==> src/rtl/pulse_pkg.sv <==
// Shared types and default widths for the pulse train generator and its
// companion pulse counter.
package pulse_pkg;

    localparam int CNT_WIDTH_DEF = 32;
    localparam int GAP_WIDTH_DEF = 16;

    typedef enum logic [1:0] {
        IDLE  = 2'd0,
        PULSE = 2'd1,
        GAP   = 2'd2,
        DONE  = 2'd3
    } pulse_state_t;

endpackage

==> src/rtl/pulse_gap_timer.sv <==
// Load/decrement down-counter timing the low gap between pulses.
module pulse_gap_timer
    import pulse_pkg::*;
#(
    parameter int GAP_WIDTH = GAP_WIDTH_DEF
) (
    input  logic                 clk,
    input  logic                 rst_n,
    input  logic                 load_i,
    input  logic                 dec_i,
    input  logic [GAP_WIDTH-1:0] load_val_i,
    output logic                 zero_o
);

    logic [GAP_WIDTH-1:0] cnt_q;

    always_ff @(posedge clk) begin
        if (!rst_n) begin
            cnt_q <= '0;
        end else if (load_i) begin
            cnt_q <= load_val_i;
        end else if (dec_i) begin
            cnt_q <= cnt_q - GAP_WIDTH'(1);
        end
    end

    assign zero_o = (cnt_q == '0);

endmodule

==> src/rtl/pulse_train_gen.sv <==
// Emits num_i single-cycle pulses spaced by gap_i low cycles, with
// start/busy/done handshake and abort. Define PULSE_TRAIN_CONT_EN to make
// num_i=0 select continuous mode (runs until abort).
module pulse_train_gen
    import pulse_pkg::*;
#(
    parameter int CNT_WIDTH = CNT_WIDTH_DEF,
    parameter int GAP_WIDTH = GAP_WIDTH_DEF
) (
    input  logic                 clk,
    input  logic                 rst_n,
    input  logic                 start,
    input  logic                 abort,
    input  logic [CNT_WIDTH-1:0] num_i,
    input  logic [GAP_WIDTH-1:0] gap_i,
    output logic                 pulse_o,
    output logic                 busy,
    output logic                 done,
    output logic [CNT_WIDTH-1:0] sent_o
);

`ifdef PULSE_TRAIN_CONT_EN
    localparam bit CONT_EN = 1'b1;
`else
    localparam bit CONT_EN = 1'b0;
`endif

    pulse_state_t         state_q, state_d;
    logic [CNT_WIDTH-1:0] num_q, num_d;
    logic [GAP_WIDTH-1:0] gap_q, gap_d;
    logic [CNT_WIDTH-1:0] sent_q, sent_d;
    logic                 cont_q, cont_d;
    logic [CNT_WIDTH-1:0] sent_inc;
    logic                 tmr_load, tmr_dec, tmr_zero;
    logic                 pulse_q, busy_q, done_q;

    assign sent_inc = sent_q + CNT_WIDTH'(1);

    always_comb begin
        state_d  = state_q;
        num_d    = num_q;
        gap_d    = gap_q;
        sent_d   = sent_q;
        cont_d   = cont_q;
        tmr_load = 1'b0;
        tmr_dec  = 1'b0;
        case (state_q)
            IDLE: begin
                if (start && !abort) begin
                    num_d   = num_i;
                    gap_d   = gap_i;
                    sent_d  = '0;
                    cont_d  = CONT_EN && (num_i == '0);
                    state_d = (num_i != '0 || CONT_EN) ? PULSE : DONE;
                end
            end
            PULSE: begin
                sent_d = sent_inc;
                // Continuous mode never terminates on count, only on abort.
                if (abort || (!cont_q && sent_inc == num_q)) begin
                    state_d = DONE;
                end else if (gap_q == '0) begin
                    state_d = PULSE;
                end else begin
                    state_d  = GAP;
                    tmr_load = 1'b1;
                end
            end
            GAP: begin
                if (abort) begin
                    state_d = DONE;
                end else if (tmr_zero) begin
                    state_d = PULSE;
                end else begin
                    tmr_dec = 1'b1;
                end
            end
            DONE: state_d = IDLE;
            default: state_d = IDLE;
        endcase
    end

    always_ff @(posedge clk) begin
        if (!rst_n) begin
            state_q <= IDLE;
            num_q   <= '0;
            gap_q   <= '0;
            sent_q  <= '0;
            cont_q  <= 1'b0;
            pulse_q <= 1'b0;
            busy_q  <= 1'b0;
            done_q  <= 1'b0;
        end else begin
            state_q <= state_d;
            num_q   <= num_d;
            gap_q   <= gap_d;
            sent_q  <= sent_d;
            cont_q  <= cont_d;
            pulse_q <= (state_d == PULSE);
            busy_q  <= (state_d == PULSE) || (state_d == GAP);
            done_q  <= (state_d == DONE);
        end
    end

    pulse_gap_timer #(
        .GAP_WIDTH(GAP_WIDTH)
    ) u_gap_timer (
        .clk       (clk),
        .rst_n     (rst_n),
        .load_i    (tmr_load),
        .dec_i     (tmr_dec),
        .load_val_i(gap_q - GAP_WIDTH'(1)),
        .zero_o    (tmr_zero)
    );

    assign pulse_o = pulse_q;
    assign busy    = busy_q;
    assign done    = done_q;
    assign sent_o  = sent_q;

endmodule

==> config.mk <==
export PLATFORM = asap7
export DESIGN_NAME = pulse_train_gen
export DESIGN_NICKNAME = d
export VERILOG_FILES = /design/src/rtl/pulse_pkg.sv /design/src/rtl/pulse_gap_timer.sv /design/src/rtl/pulse_train_gen.sv
export SDC_FILE = /design/constraint.sdc
export NUM_CORES = 1
export LEC_CHECK = 0
export ABC_CLOCK_PERIOD_IN_PS = 810
export BUFFER_PORTS_ARGS = -buffer_cell BUFx2_ASAP7_75t_R
export CAP_MARGIN = 30
export CORE_AREA = 1.2 1.2 12.6 17.3
export CORNER = WC
export DETAILED_ROUTE_END_ITERATION = 12
export DIE_AREA = 0 0 13.8 18.5
export MAX_ROUTING_LAYER = M5
export PLACE_DENSITY = 0.84
export SYNTH_ARGS = -nofsm -noshare
export SYNTH_HDL_FRONTEND = slang
export SYNTH_HIERARCHICAL = 1
export SYNTH_MINIMUM_KEEP_SIZE = 0
export SYNTH_SLANG_ARGS = --single-unit
==> constraint.sdc <==
# times in ps, capacitances in fF
create_clock -name clk -period 810 [get_ports clk]
set_clock_uncertainty 20 [all_clocks]
set_input_delay 0 -clock clk [delete_from_list [all_inputs] [get_ports clk]]
set_output_delay 0 -clock clk [all_outputs]
set_load 2 [all_outputs]
==> key figures, run 1 <==
Placement
  – DP HPWL: 1550 um
  – Port bufs: 86
  – Gpl congestion: approximately 0.62
  – Placed instance area: 101 sq um

Clock tree
  – Clk slew on worst S/H paths: 45 ps
  – H-Tree Depth: 3
  – Clock sink total: between 100 and 150
  – TritonCTS clock tree: done
  – Worst-Skew Late Latency: 100 ps
  – CTS buffer count: 9
  – Max Root-Sink Buffers: 2
  – Clk root buf: BUFx4

Floorplan
  – Die width: about 14 um
  – Die Y: around 19 um
  – Full die area: between 200 and 300 sq um
  – Ports: 87
  – Initial Util: between 50 and 60%
  – Number of cell rows: just under 60
  – Area of the core: between 150 and 200 sq um

Synthesis
  – Share of flip-flops with an asynchronous set or reset: 0%
  – Post-Synthesis Cell Area: around 95 sq um
  – Synth top area share: ~30%
  – Most common cell in the synthesized netlist: DFFHQNx1
  – Post-Syn Instances: 778
  – Register area share after synthesis: around 31%
  – Post-synth cell types: 38
  – Dominant synthesized flop cell: DFFHQNx1
  – Top cells by count, synth: 101 x DFFHQNx1, 91 x BUFx2, 67 x INVx1, 59 x OA211x2, 54 x NAND2x1
  – Largest area contributor in the netlist: DFFHQNx1
  – Synth Warn #: 33
  – Syn nets: between 800 and 900
  – Top cells by area, synth: DFFHQNx1 31%, OA211x2 7.2%, BUFx2 7.0%, XNOR2x2 6.2%, NAND2x1 5.0%
  – Syn avg cell area: between 0.1 and 0.15 sq um
  – Seq cells post-synth: roughly 100

Timing
  – Setup TNS: 0 ps
  – Fmax achieved: 1260 MHz
  – Period minus WS final: 795 ps
  – RSZ-0062 raised after global routing: false
  – Final period util: 98.2%
  – Final setup fails: 0
  – Slew Limit Fails: 0
  – Max-slew headroom: between 10% and 20%
  – Pin slew with the least headroom to its limit: 265 ps
  – Hold Fails Final Rpt: 0

Power
  – Power per cell area: 3130 nW/um^2
  – Worst VDD drop: roughly 1.1 mV
  – Lkg Pwr: 1530 nW

Drt
  – Via count: between 7000 and 8000
  – 1st-pass router iterations: 4
  – Wire per inst: roughly 2 um
  – Starting DRT DRC Count: between 150 and 200
  – DRC: 0
  – Post-DRT Antenna Nets: 0
  – Final WL: 2230 um
  – Vias per inst: 7.10

Worst setup path
  – Worst r2r src: sent_o[21]
  – WS Path Type: register to register
  – Worst path max stage delay: 110 ps
  – CP max-delay cell: DFFHQNx1
  – CP max FO: 7
  – Crit end category: register
  – CP Data Arrival Time: about 850 ps
  – R2r setup slk: between 10 and 15 ps
  – Crit path launch: sent_o[21]
  – Crit Reg-Reg Endpoint: u_gap_timer/cnt_q[13]
  – Critical Path RT: ~870 ps
  – CP Cell Sequence: OR4x1 -> OR4x1 -> OR3x1 -> AOI221x1 -> AND4x1 -> AND5x1 -> AO31x2 -> NOR2x1 -> AND2x4 -> BUFx3 -> OR3x1 -> INVx1 -> AO21x1 -> AO32x1
  – Worst reg2reg path depth: 14
  – Critical Path Start Type: register

GRT
  – First-pass GRT wire length: 3420 um
  – Remaining global-route overflow: 0
  – GRT Resource Usage Total: a little over an eighth
  – Largest net degree at the start of global routing: 85
  – Vias in the first global route: slightly above 7000

Cells and area
  – Antenna diodes: 0
  – Filler Cell Count: 960
  – Finished Cell Area: 114 sq um
  – Share of cells above drive strength 1: ~53%
  – Core Util, Final: between 60 and 70%
  – Synth-to-layout area growth: 19.3%
  – Final #Nets: just over 1000

Min path
  – Worst hold path stage count: 5
  – Worst min-delay path category: input pin to register
  – Hold worst-path end: gap_q[9]
  – Hold_sp: gap_i[9]

Run status
  – Outcome: finished, final reports clean

Job
  – Max-Cap Viols: 0
-- critical path: cells and delay by family, from the launching register on --
family          cells  cell delay, ps
flops               1             110
simple gates        8             473
compound gates      4             123
buf+inv             2              44
-- sequential cells by signal (all words and copies together), names as in the netlist --
register           count
pulse_o                1
sent_o                32
u_gap_timer/cnt_q     16
num_q                 32
gap_q                 16
done                   1
state_q                2
busy                   1
-- through the flow --
step | cells | worst slack (ps) | hold WS, ps | power (mW)
CTS | 1081 | 9.93 | 0.516 | 0.354
detailed placement | 928 | 1.64 | 32.2 | 0.273
global placement | 928 | 8.43 | 31.7 | 0.272
finish | 1091 | 14.5 | 4.19 | 0.356
floorplan | 778 | -1.14 | -3.98 | 0.266
global route | 1091 | 1.41 | 0.0575 | 0.366
-- routing by layer --
layer	global-route usage [%]	routed length [um]
M2	20.0	744
M5	3.15	88
M7	-	0
M4	1.72	155
M3	24.5	1240
M6	-	0
-- worst max-delay path by stage --
stage                                  endpoint  slack (ps)  cells past startpoint
after floorplan           u_gap_timer/cnt_q[14]          -1                     17
after global placement     u_gap_timer/cnt_q[9]           8                     14
after detailed placement   u_gap_timer/cnt_q[9]           2                     14
after CTS                 u_gap_timer/cnt_q[10]          10                     14
after global routing      u_gap_timer/cnt_q[13]           1                     14
final                     u_gap_timer/cnt_q[13]          15                     14
-- timing repair --
action                                  CTS  global route
setup buffers                             0             2
gates resized for setup                   2             1
pin swaps                                 0             3
hold endpoints to repair                 74             8
hold buffers                            139             8
endpoints found under the setup margin    1             4
-- kinds of logic after synthesis --
family          share of synthesized area, %
simple gates                            28.2
xor+xnor                                9.34
compound gates                          20.4
flops                                   30.9
buf+inv                                 11.2
-- report_power, final --
group | switching [mW] | internal (mW)
clock network | 0.0385 | 0.0352
registers | 0.0134 | 0.135
logic | 0.0554 | 0.0771
total | 0.107 | 0.248
-- cells in the final DEF, fill, tap and decap left out, drive strengths merged, types with 25 or more instances in the layout --
cell	n
OA211	59
OR4	26
INV	68
AND3	30
XNOR2	42
OR3	28
DFFHQN	101
AO21	36
NAND2	54
OA21	25
AND2	53
OR2	28
BUF	294
-- final cells by class --
cell class / count / area, sq um / share of cell area, %
flip-flops and latches: 101 / 29.5 / 25.9
clock buffers: 13 / 1.84 / 1.61
repair buffers: 281 / 20.6 / 18.1
well taps: 118 / 3.44 / 3.02
clock inverters: 1 / 0.117 / 0.102
inverters: 67 / 2.96 / 2.60
multi-input cells: 510 / 55.4 / 48.6
No activity file was read; power rests on OpenSTA's default activity.
==> run 2: changes to the inputs <==
--- a/config.mk
+++ b/config.mk
@@ -8,12 +8,13 @@
 export ABC_CLOCK_PERIOD_IN_PS = 810
 export BUFFER_PORTS_ARGS = -buffer_cell BUFx2_ASAP7_75t_R
 export CAP_MARGIN = 30
-export CORE_AREA = 1.2 1.2 12.6 17.3
+export CORE_AREA = 1.2 1.2 13.7 18.8
 export CORNER = WC
 export DETAILED_ROUTE_END_ITERATION = 12
-export DIE_AREA = 0 0 13.8 18.5
+export DIE_AREA = 0 0 14.9 20
 export MAX_ROUTING_LAYER = M5
-export PLACE_DENSITY = 0.84
+export PLACE_DENSITY = 0.73
+export RECOVER_POWER = 100
 export SYNTH_ARGS = -nofsm -noshare
 export SYNTH_HDL_FRONTEND = slang
 export SYNTH_HIERARCHICAL = 1
==> key figures, run 2 (synthesized netlist as in run 1, its figures left out) <==
Power
  – Power per cell area: 3130 nW/um^2 (about the same)
  – Lkg Pwr: 1520 nW (-0.83%)
  – Worst VDD drop: 1.22 mV (+14%)

GRT
  – M4 Use GR: 1.38% (-0.34 points)
  – M3 usage: 21.6% (-3.0 points)
  – M2 track demand over resource: 17.5% (-2.5 points)
  – Vias in the first global route: 7191 (-0.33%)
  – Remaining global-route overflow: 0 (unchanged)
  – GRT busiest layer: M3
  – GRT Resource Usage Total: 11.7% (-1.7 points)
  – First-pass GRT wire length: 3490 um (+2.1%)
  – Largest net degree at the start of global routing: 85 (unchanged)

Clock tree
  – Worst-Skew Late Latency: 100 ps (about the same)
  – Clk root buf: BUFx4
  – Clk slew on worst S/H paths: 49 ps (+4 ps)
  – Clock sink total: 101 (unchanged)
  – CTS buffer count: 9 (unchanged)
  – Max Root-Sink Buffers: 2 (unchanged)
  – H-Tree Depth: 3 (unchanged)
  – TritonCTS clock tree: done

Timing
  – Pin slew with the least headroom to its limit: 525 ps (+259 ps)
  – Hold Fails Final Rpt: 0 (unchanged)
  – Setup TNS: 0 ps (unchanged)
  – Max-slew headroom: -63.9% (-81 points)
  – Fmax achieved: 1260 MHz (+0.40%)
  – Final period util: 97.8% (-0.39 points)
  – Slew Limit Fails: 85 (+85)
  – Final setup fails: 0 (unchanged)
  – Hold WS: 3.36 ps (-0.838 ps)
  – Period minus WS final: 792 ps (-3.20 ps)

Floorplan
  – Die Y: 20 um (+8.1%)
  – Full die area: 298 sq um (+17%)
  – Initial Util: 44.4% (-8.4 points)
  – Area of the core: 215 sq um (+19%)
  – Die width: 14.9 um (+8.0%)
  – Number of cell rows: 64 (+8.5%)
  – Ports: 87 (unchanged)

Drt
  – Starting DRT DRC Count: 100 (-46%)
  – DRC: 0 (unchanged)
  – Post-DRT Antenna Nets: 0 (unchanged)
  – Vias per inst: 6.92 (-2.6%)
  – Via count: 7589 (-2.0%)
  – DR WL M4: 116 um (-25%)
  – 1st-pass router iterations: 4 (unchanged)
  – Wire per inst: 2.05 um (+0.35%)
  – Final WL: 2250 um (+0.90%)
  – DRT M2 WL: 773 um (+3.9%)
  – Routed M3 length: 1290 um (+4.2%)

Cells and area
  – Layout Cells excl Fill: 1097 (+0.55%)
  – Final #Nets: 1016 (-0.59%)
  – Most frequent cells in the layout: 271 x BUFx2, 101 x DFFHQNx1, 66 x INVx1
  – Filler Cell Count: 1129 (+18%)
  – Share of cells above drive strength 1: 53.0% (-0.19 points)
  – Commonest non-fill, non-tap cell in the layout: BUFx2
  – Synth-to-layout area growth: 19.2%
  – Antenna diodes: 0 (unchanged)

Worst setup path
  – Critical Path RT: 870 ps (+4 ps)
  – CP Data Arrival Time: 852 ps (about the same)
  – CP max FO: 14 (+7)
  – Crit end category: register
  – WS Path Type: register to register
  – Critical Path Start Type: register

Job
  – Max-Cap Viols: 0 (unchanged)

Run status
  – Outcome: finished with violations
  – Failing checks: max-slew violations

Placement
  – DP HPWL: 1610 um (+3.9%)
  – DP Cell Count: 934 (+0.65%)
  – Port bufs: 86 (unchanged)
  – Gpl congestion: 0.610 (-1.6%)

Min path
  – Worst min-delay path category: input pin to register
## run 2: repair_timing
action                                 CTS  global route
setup endpoints to repair                3             8
hold buffers                           138             6
pin swaps                                0             1
gates resized for setup                  0             2
setup buffers                            1             2
cloned                                   0             0
endpoints found under the hold margin   70             6
## run 2: path summary, 6_finish.rpt
| path | from | to | slack, ps | cells past startpoint |
|---|---|---|---|---|
| setup / recovery | sent_o[1] | u_gap_timer/cnt_q[8] | 18 | 14 |
| hold / removal | rst_n | u_gap_timer/cnt_q[9] | 3 | 3 |
| setup reg to reg | sent_o[1] | u_gap_timer/cnt_q[8] | 18 | 14 |
| hold reg to reg | num_q[0] | num_q[0] | 103 | 2 |
## run 2: cell type report
cell class / instances / area (sq um) / area share [%]
repair buffers: 275 / 20.2 / 17.7
multi-input cells: 510 / 55.4 / 48.8
well taps: 128 / 3.73 / 3.28
inverters: 67 / 2.95 / 2.59
clock buffers: 12 / 1.53 / 1.35
clock inverters: 4 / 0.437 / 0.385
flip-flops and latches: 101 / 29.5 / 25.9
## run 2: worst max-delay path: stages, from the launching register on
cell      delay, ps
DFFHQNx1         92
BUFx2            44
OR5x1            77
OR4x1            78
AO22x1           59
XNOR2x2          46
OA211x2          39
AND5x1           64
AO31x2           36
NOR2x1           21
AND2x4           50
BUFx3            45
OR3x1            53
AOI21x1          20
OR3x1            27
## run 2: per-layer routing
layer	part of all wire [%]	up-vias
M1	-	3046
M4	5.2	71
M7	0	-
M5	3.0	0
M6	0	0
M3	57	352
M2	34	4120
## run 2: metrics by stage
| step | power, mW | util [%] | area, sq um | setup WS [ps] |
|---|---|---|---|---|
| after CTS | 0.354 | 52.7 | 113 | 5.50 |
| after detailed placement | 0.274 | 47.0 | 101 | 0.598 |
| after global routing | 0.367 | 53.0 | 114 | -0.763 |
| after global placement | 0.273 | 47.0 | 101 | 11.6 |
| after floorplan | 0.266 | - | 95.6 | -1.14 |
| final | 0.356 | 53.0 | 114 | 17.7 |
## run 2: report_power, final
group | total (mW) | leakage, nW | internal [mW] | switching (mW)
clock network | 0.0730 | 35.4 | 0.0308 | 0.0422
logic | 0.134 | 1220 | 0.0779 | 0.0550
registers | 0.149 | 266 | 0.135 | 0.0136
total | 0.356 | 1520 | 0.244 | 0.111
==> run 3: changes to the inputs <==
--- a/config.mk
+++ b/config.mk
@@ -12,7 +12,6 @@
 export CORNER = WC
 export DETAILED_ROUTE_END_ITERATION = 12
 export DIE_AREA = 0 0 14.9 20
-export MAX_ROUTING_LAYER = M5
 export PLACE_DENSITY = 0.73
 export RECOVER_POWER = 100
 export SYNTH_ARGS = -nofsm -noshare
==> key figures, run 3 (synthesized netlist as in run 1, its figures left out) <==
Run status
  – Outcome: finished with violations
  – Failing checks: max-slew violations

Cells and area
  – Core Util, Final: 53.5% (+0.48 points)
  – Antenna diodes: 0 (unchanged)
  – Multi-input logic area: 55.5 sq um (+0.11%)
  – Commonest non-fill, non-tap cell in the layout: BUFx2
  – Layout Cells excl Fill: 1107 (+0.91%)
  – FF+latch area: 29.5 sq um (unchanged)
  – Synth-to-layout area growth: 20.3%
  – Filler Cell Count: 1120 (-0.80%)
  – Final #Nets: 1026 (+0.98%)
  – Share of cells above drive strength 1: 53.5% (+0.48 points)
  – Most frequent cells in the layout: 282 x BUFx2, 101 x DFFHQNx1, 66 x INVx1

Drt
  – Final WL: 2250 um (about the same)
  – Post-DRT Antenna Nets: 0 (unchanged)
  – Starting DRT DRC Count: 156 (+56%)
  – 1st-pass router iterations: 4 (unchanged)
  – Vias per inst: 6.98 (+0.87%)
  – DRC: 0 (unchanged)
  – Wire per inst: 2.03 um (-0.82%)
  – Via count: 7725 (+1.8%)

Timing
  – Final period util: 97.3% (-0.49 points)
  – Period minus WS final: 788 ps (-3.94 ps)
  – Final setup fails: 0 (unchanged)
  – Slew Limit Fails: 85 (unchanged)
  – Max-slew headroom: -66.4% (-2.5 points)
  – Setup TNS: 0 ps (unchanged)
  – Fmax achieved: 1270 MHz (+0.50%)
  – Pin slew with the least headroom to its limit: 533 ps (+7.91 ps)
  – Hold Fails Final Rpt: 0 (unchanged)
  – RSZ-0062 raised after global routing: false

Placement
  – Port bufs: 86 (unchanged)
  – DP HPWL: 1610 um (-0.16%)
  – Gpl congestion: 0.566 (-7.1%)
  – DP Cell Count: 934 (unchanged)

Worst setup path
  – Critical Path Start Type: register
  – CP max-delay cell: DFFHQNx1
  – Worst reg2reg path depth: 14 (unchanged)
  – Worst r2r src: sent_o[10]
  – Crit path launch: sent_o[10]
  – Worst path max stage delay: 99 ps (+7 ps)
  – Critical Path RT: 870 ps (about the same)
  – R2r setup slk: 22 ps (+4 ps)
  – Worst Setup EP: u_gap_timer/cnt_q[6]
  – CP max FO: 14 (unchanged)
  – Levels on crit path: 14 (unchanged)
  – Crit Reg-Reg Endpoint: u_gap_timer/cnt_q[6]
  – CP Data Arrival Time: 848 ps (-4 ps)
  – Delay-heaviest family, CP: simple AND/OR/NAND/NOR gates
  – WS Path Type: register to register
  – Crit end category: register
  – Most used cell, CP: OR3x1
  – CP Cell Sequence: OR4x1 -> OR3x1 -> BUFx3 -> OR3x1 -> AO21x1 -> XNOR2x2 -> AND5x1 -> AO31x2 -> NOR2x1 -> AND2x4 -> BUFx4f -> OR3x1 -> AOI21x1 -> OR3x1
  – Buf/Inv on CP: 2 (unchanged)

GRT
  – First-pass GRT wire length: 3480 um (-0.40%)
  – Vias in the first global route: 7203 (+0.17%)
  – Remaining global-route overflow: 0 (unchanged)
  – GRT Resource Usage Total: 8.94% (-2.7 points)
  – Largest net degree at the start of global routing: 85 (unchanged)

Power
  – Clk pwr share: 20.4% (about the same)
  – Sequential share of power: 41.7% (about the same)
  – Int Pwr: 245 uW (+0.68%)
  – Comb pwr share: 37.9% (+0.2 points)
  – Switch Pwr: 110 uW (-0.52%)
  – Worst VDD drop: 1.16 mV (-4.6%)
  – Lkg Pwr: 1530 nW (+0.62%)
  – Power per cell area: 3110 nW/um^2 (-0.59%)
  – Switching Fraction: 30.9% (-0.26 points)

Clock tree
  – H-Tree Depth: 3 (unchanged)
  – Clock sink total: 101 (unchanged)
  – Worst-Skew Late Latency: 101 ps (about the same)
  – CTS buffer count: 9 (unchanged)
  – Max Root-Sink Buffers: 2 (unchanged)
  – Clk root buf: BUFx4
  – Clk slew on worst S/H paths: 50 ps (+2 ps)
  – TritonCTS clock tree: done

Floorplan
  – Die Y: 20 um (unchanged)
  – Die width: 14.9 um (unchanged)
  – Initial Util: 44.4% (unchanged)
  – Full die area: 298 sq um (unchanged)
  – Area of the core: 215 sq um (unchanged)
  – Ports: 87 (unchanged)
  – Number of cell rows: 64 (unchanged)

Min path
  – Worst min-delay path category: input pin to register

Job
  – Max-Cap Viols: 0 (unchanged)
-- run 3: per-layer routing --
layer	track usage (%)	share of wire [%]	up-vias	wire, um
M5	3.11	3.9	0	87
M1	-	-	3070	-
M3	21.3	57	362	1290
M2	16.9	33	4216	739
M6	0	0	0	0
M7	0	0	-	0
M4	1.38	5.9	77	132
-- run 3: power by group through the flow --
stage | Sequential, mW | Clock [mW] | Combinational [mW]
2_1_floorplan | 0.151 | 0 | 0.115
3_3_place_gp | 0.154 | 0 | 0.119
3_5_place_dp | 0.154 | 0 | 0.120
4_1_cts | 0.149 | 0.0729 | 0.132
5_1_grt | 0.150 | 0.0769 | 0.140
6_report | 0.149 | 0.0727 | 0.135
-- run 3: layout make-up --
cell class                 instances  area share [%]
timing repair buffer             285            18.2
inverter                          67            2.58
tap                              128            3.25
clock buffer                      13            1.45
sequential                       101            25.7
multi-input combinational        510            48.4
clock inverter                     3           0.432
-- run 3: timing repair --
item                                    4_1_cts  5_1_grt
gates cloned                                  0        0
gates resized for setup                       0        4
setup buffers                                 1        0
hold endpoints to repair                     73       15
hold buffers                                141       15
pin swaps                                     0        2
endpoints found under the setup margin        1        7
-- run 3: worst min path at each step --
stage                         start                   end  slack, ps  depth (start not counted)
after detailed placement  num_i[25]             num_q[25]         31                          2
after CTS                  gap_i[0]              gap_q[0]       0.03                          5
after global routing      gap_i[10]             gap_q[10]        0.3                          5
final                     num_i[11]             num_q[11]          5                          5
after global placement    num_i[25]             num_q[25]         31                          2
after floorplan               rst_n  u_gap_timer/cnt_q[4]         -4                          2
-- run 3: worst reg2reg max path: stages (launching register included) --
cell	delay [ps]
DFFHQNx1	99
OR4x1	82
OR3x1	60
BUFx3	45
OR3x1	57
AO21x1	47
XNOR2x2	47
AND5x1	63
AO31x2	38
NOR2x1	21
AND2x4	49
BUFx4f	41
OR3x1	53
AOI21x1	20
OR3x1	26
-- run 3: per-stage QoR --
stage	setup slack, ps	total power, mW	hold WS (ps)	area [sq um]
after global routing	5.52	0.367	0.304	115
final	21.7	0.357	5.28	115
after floorplan	-1.14	0.266	-3.98	95.6
after CTS	4.97	0.354	0.0313	113
after global placement	11.3	0.274	31.3	101
after detailed placement	0.274	0.274	30.7	101
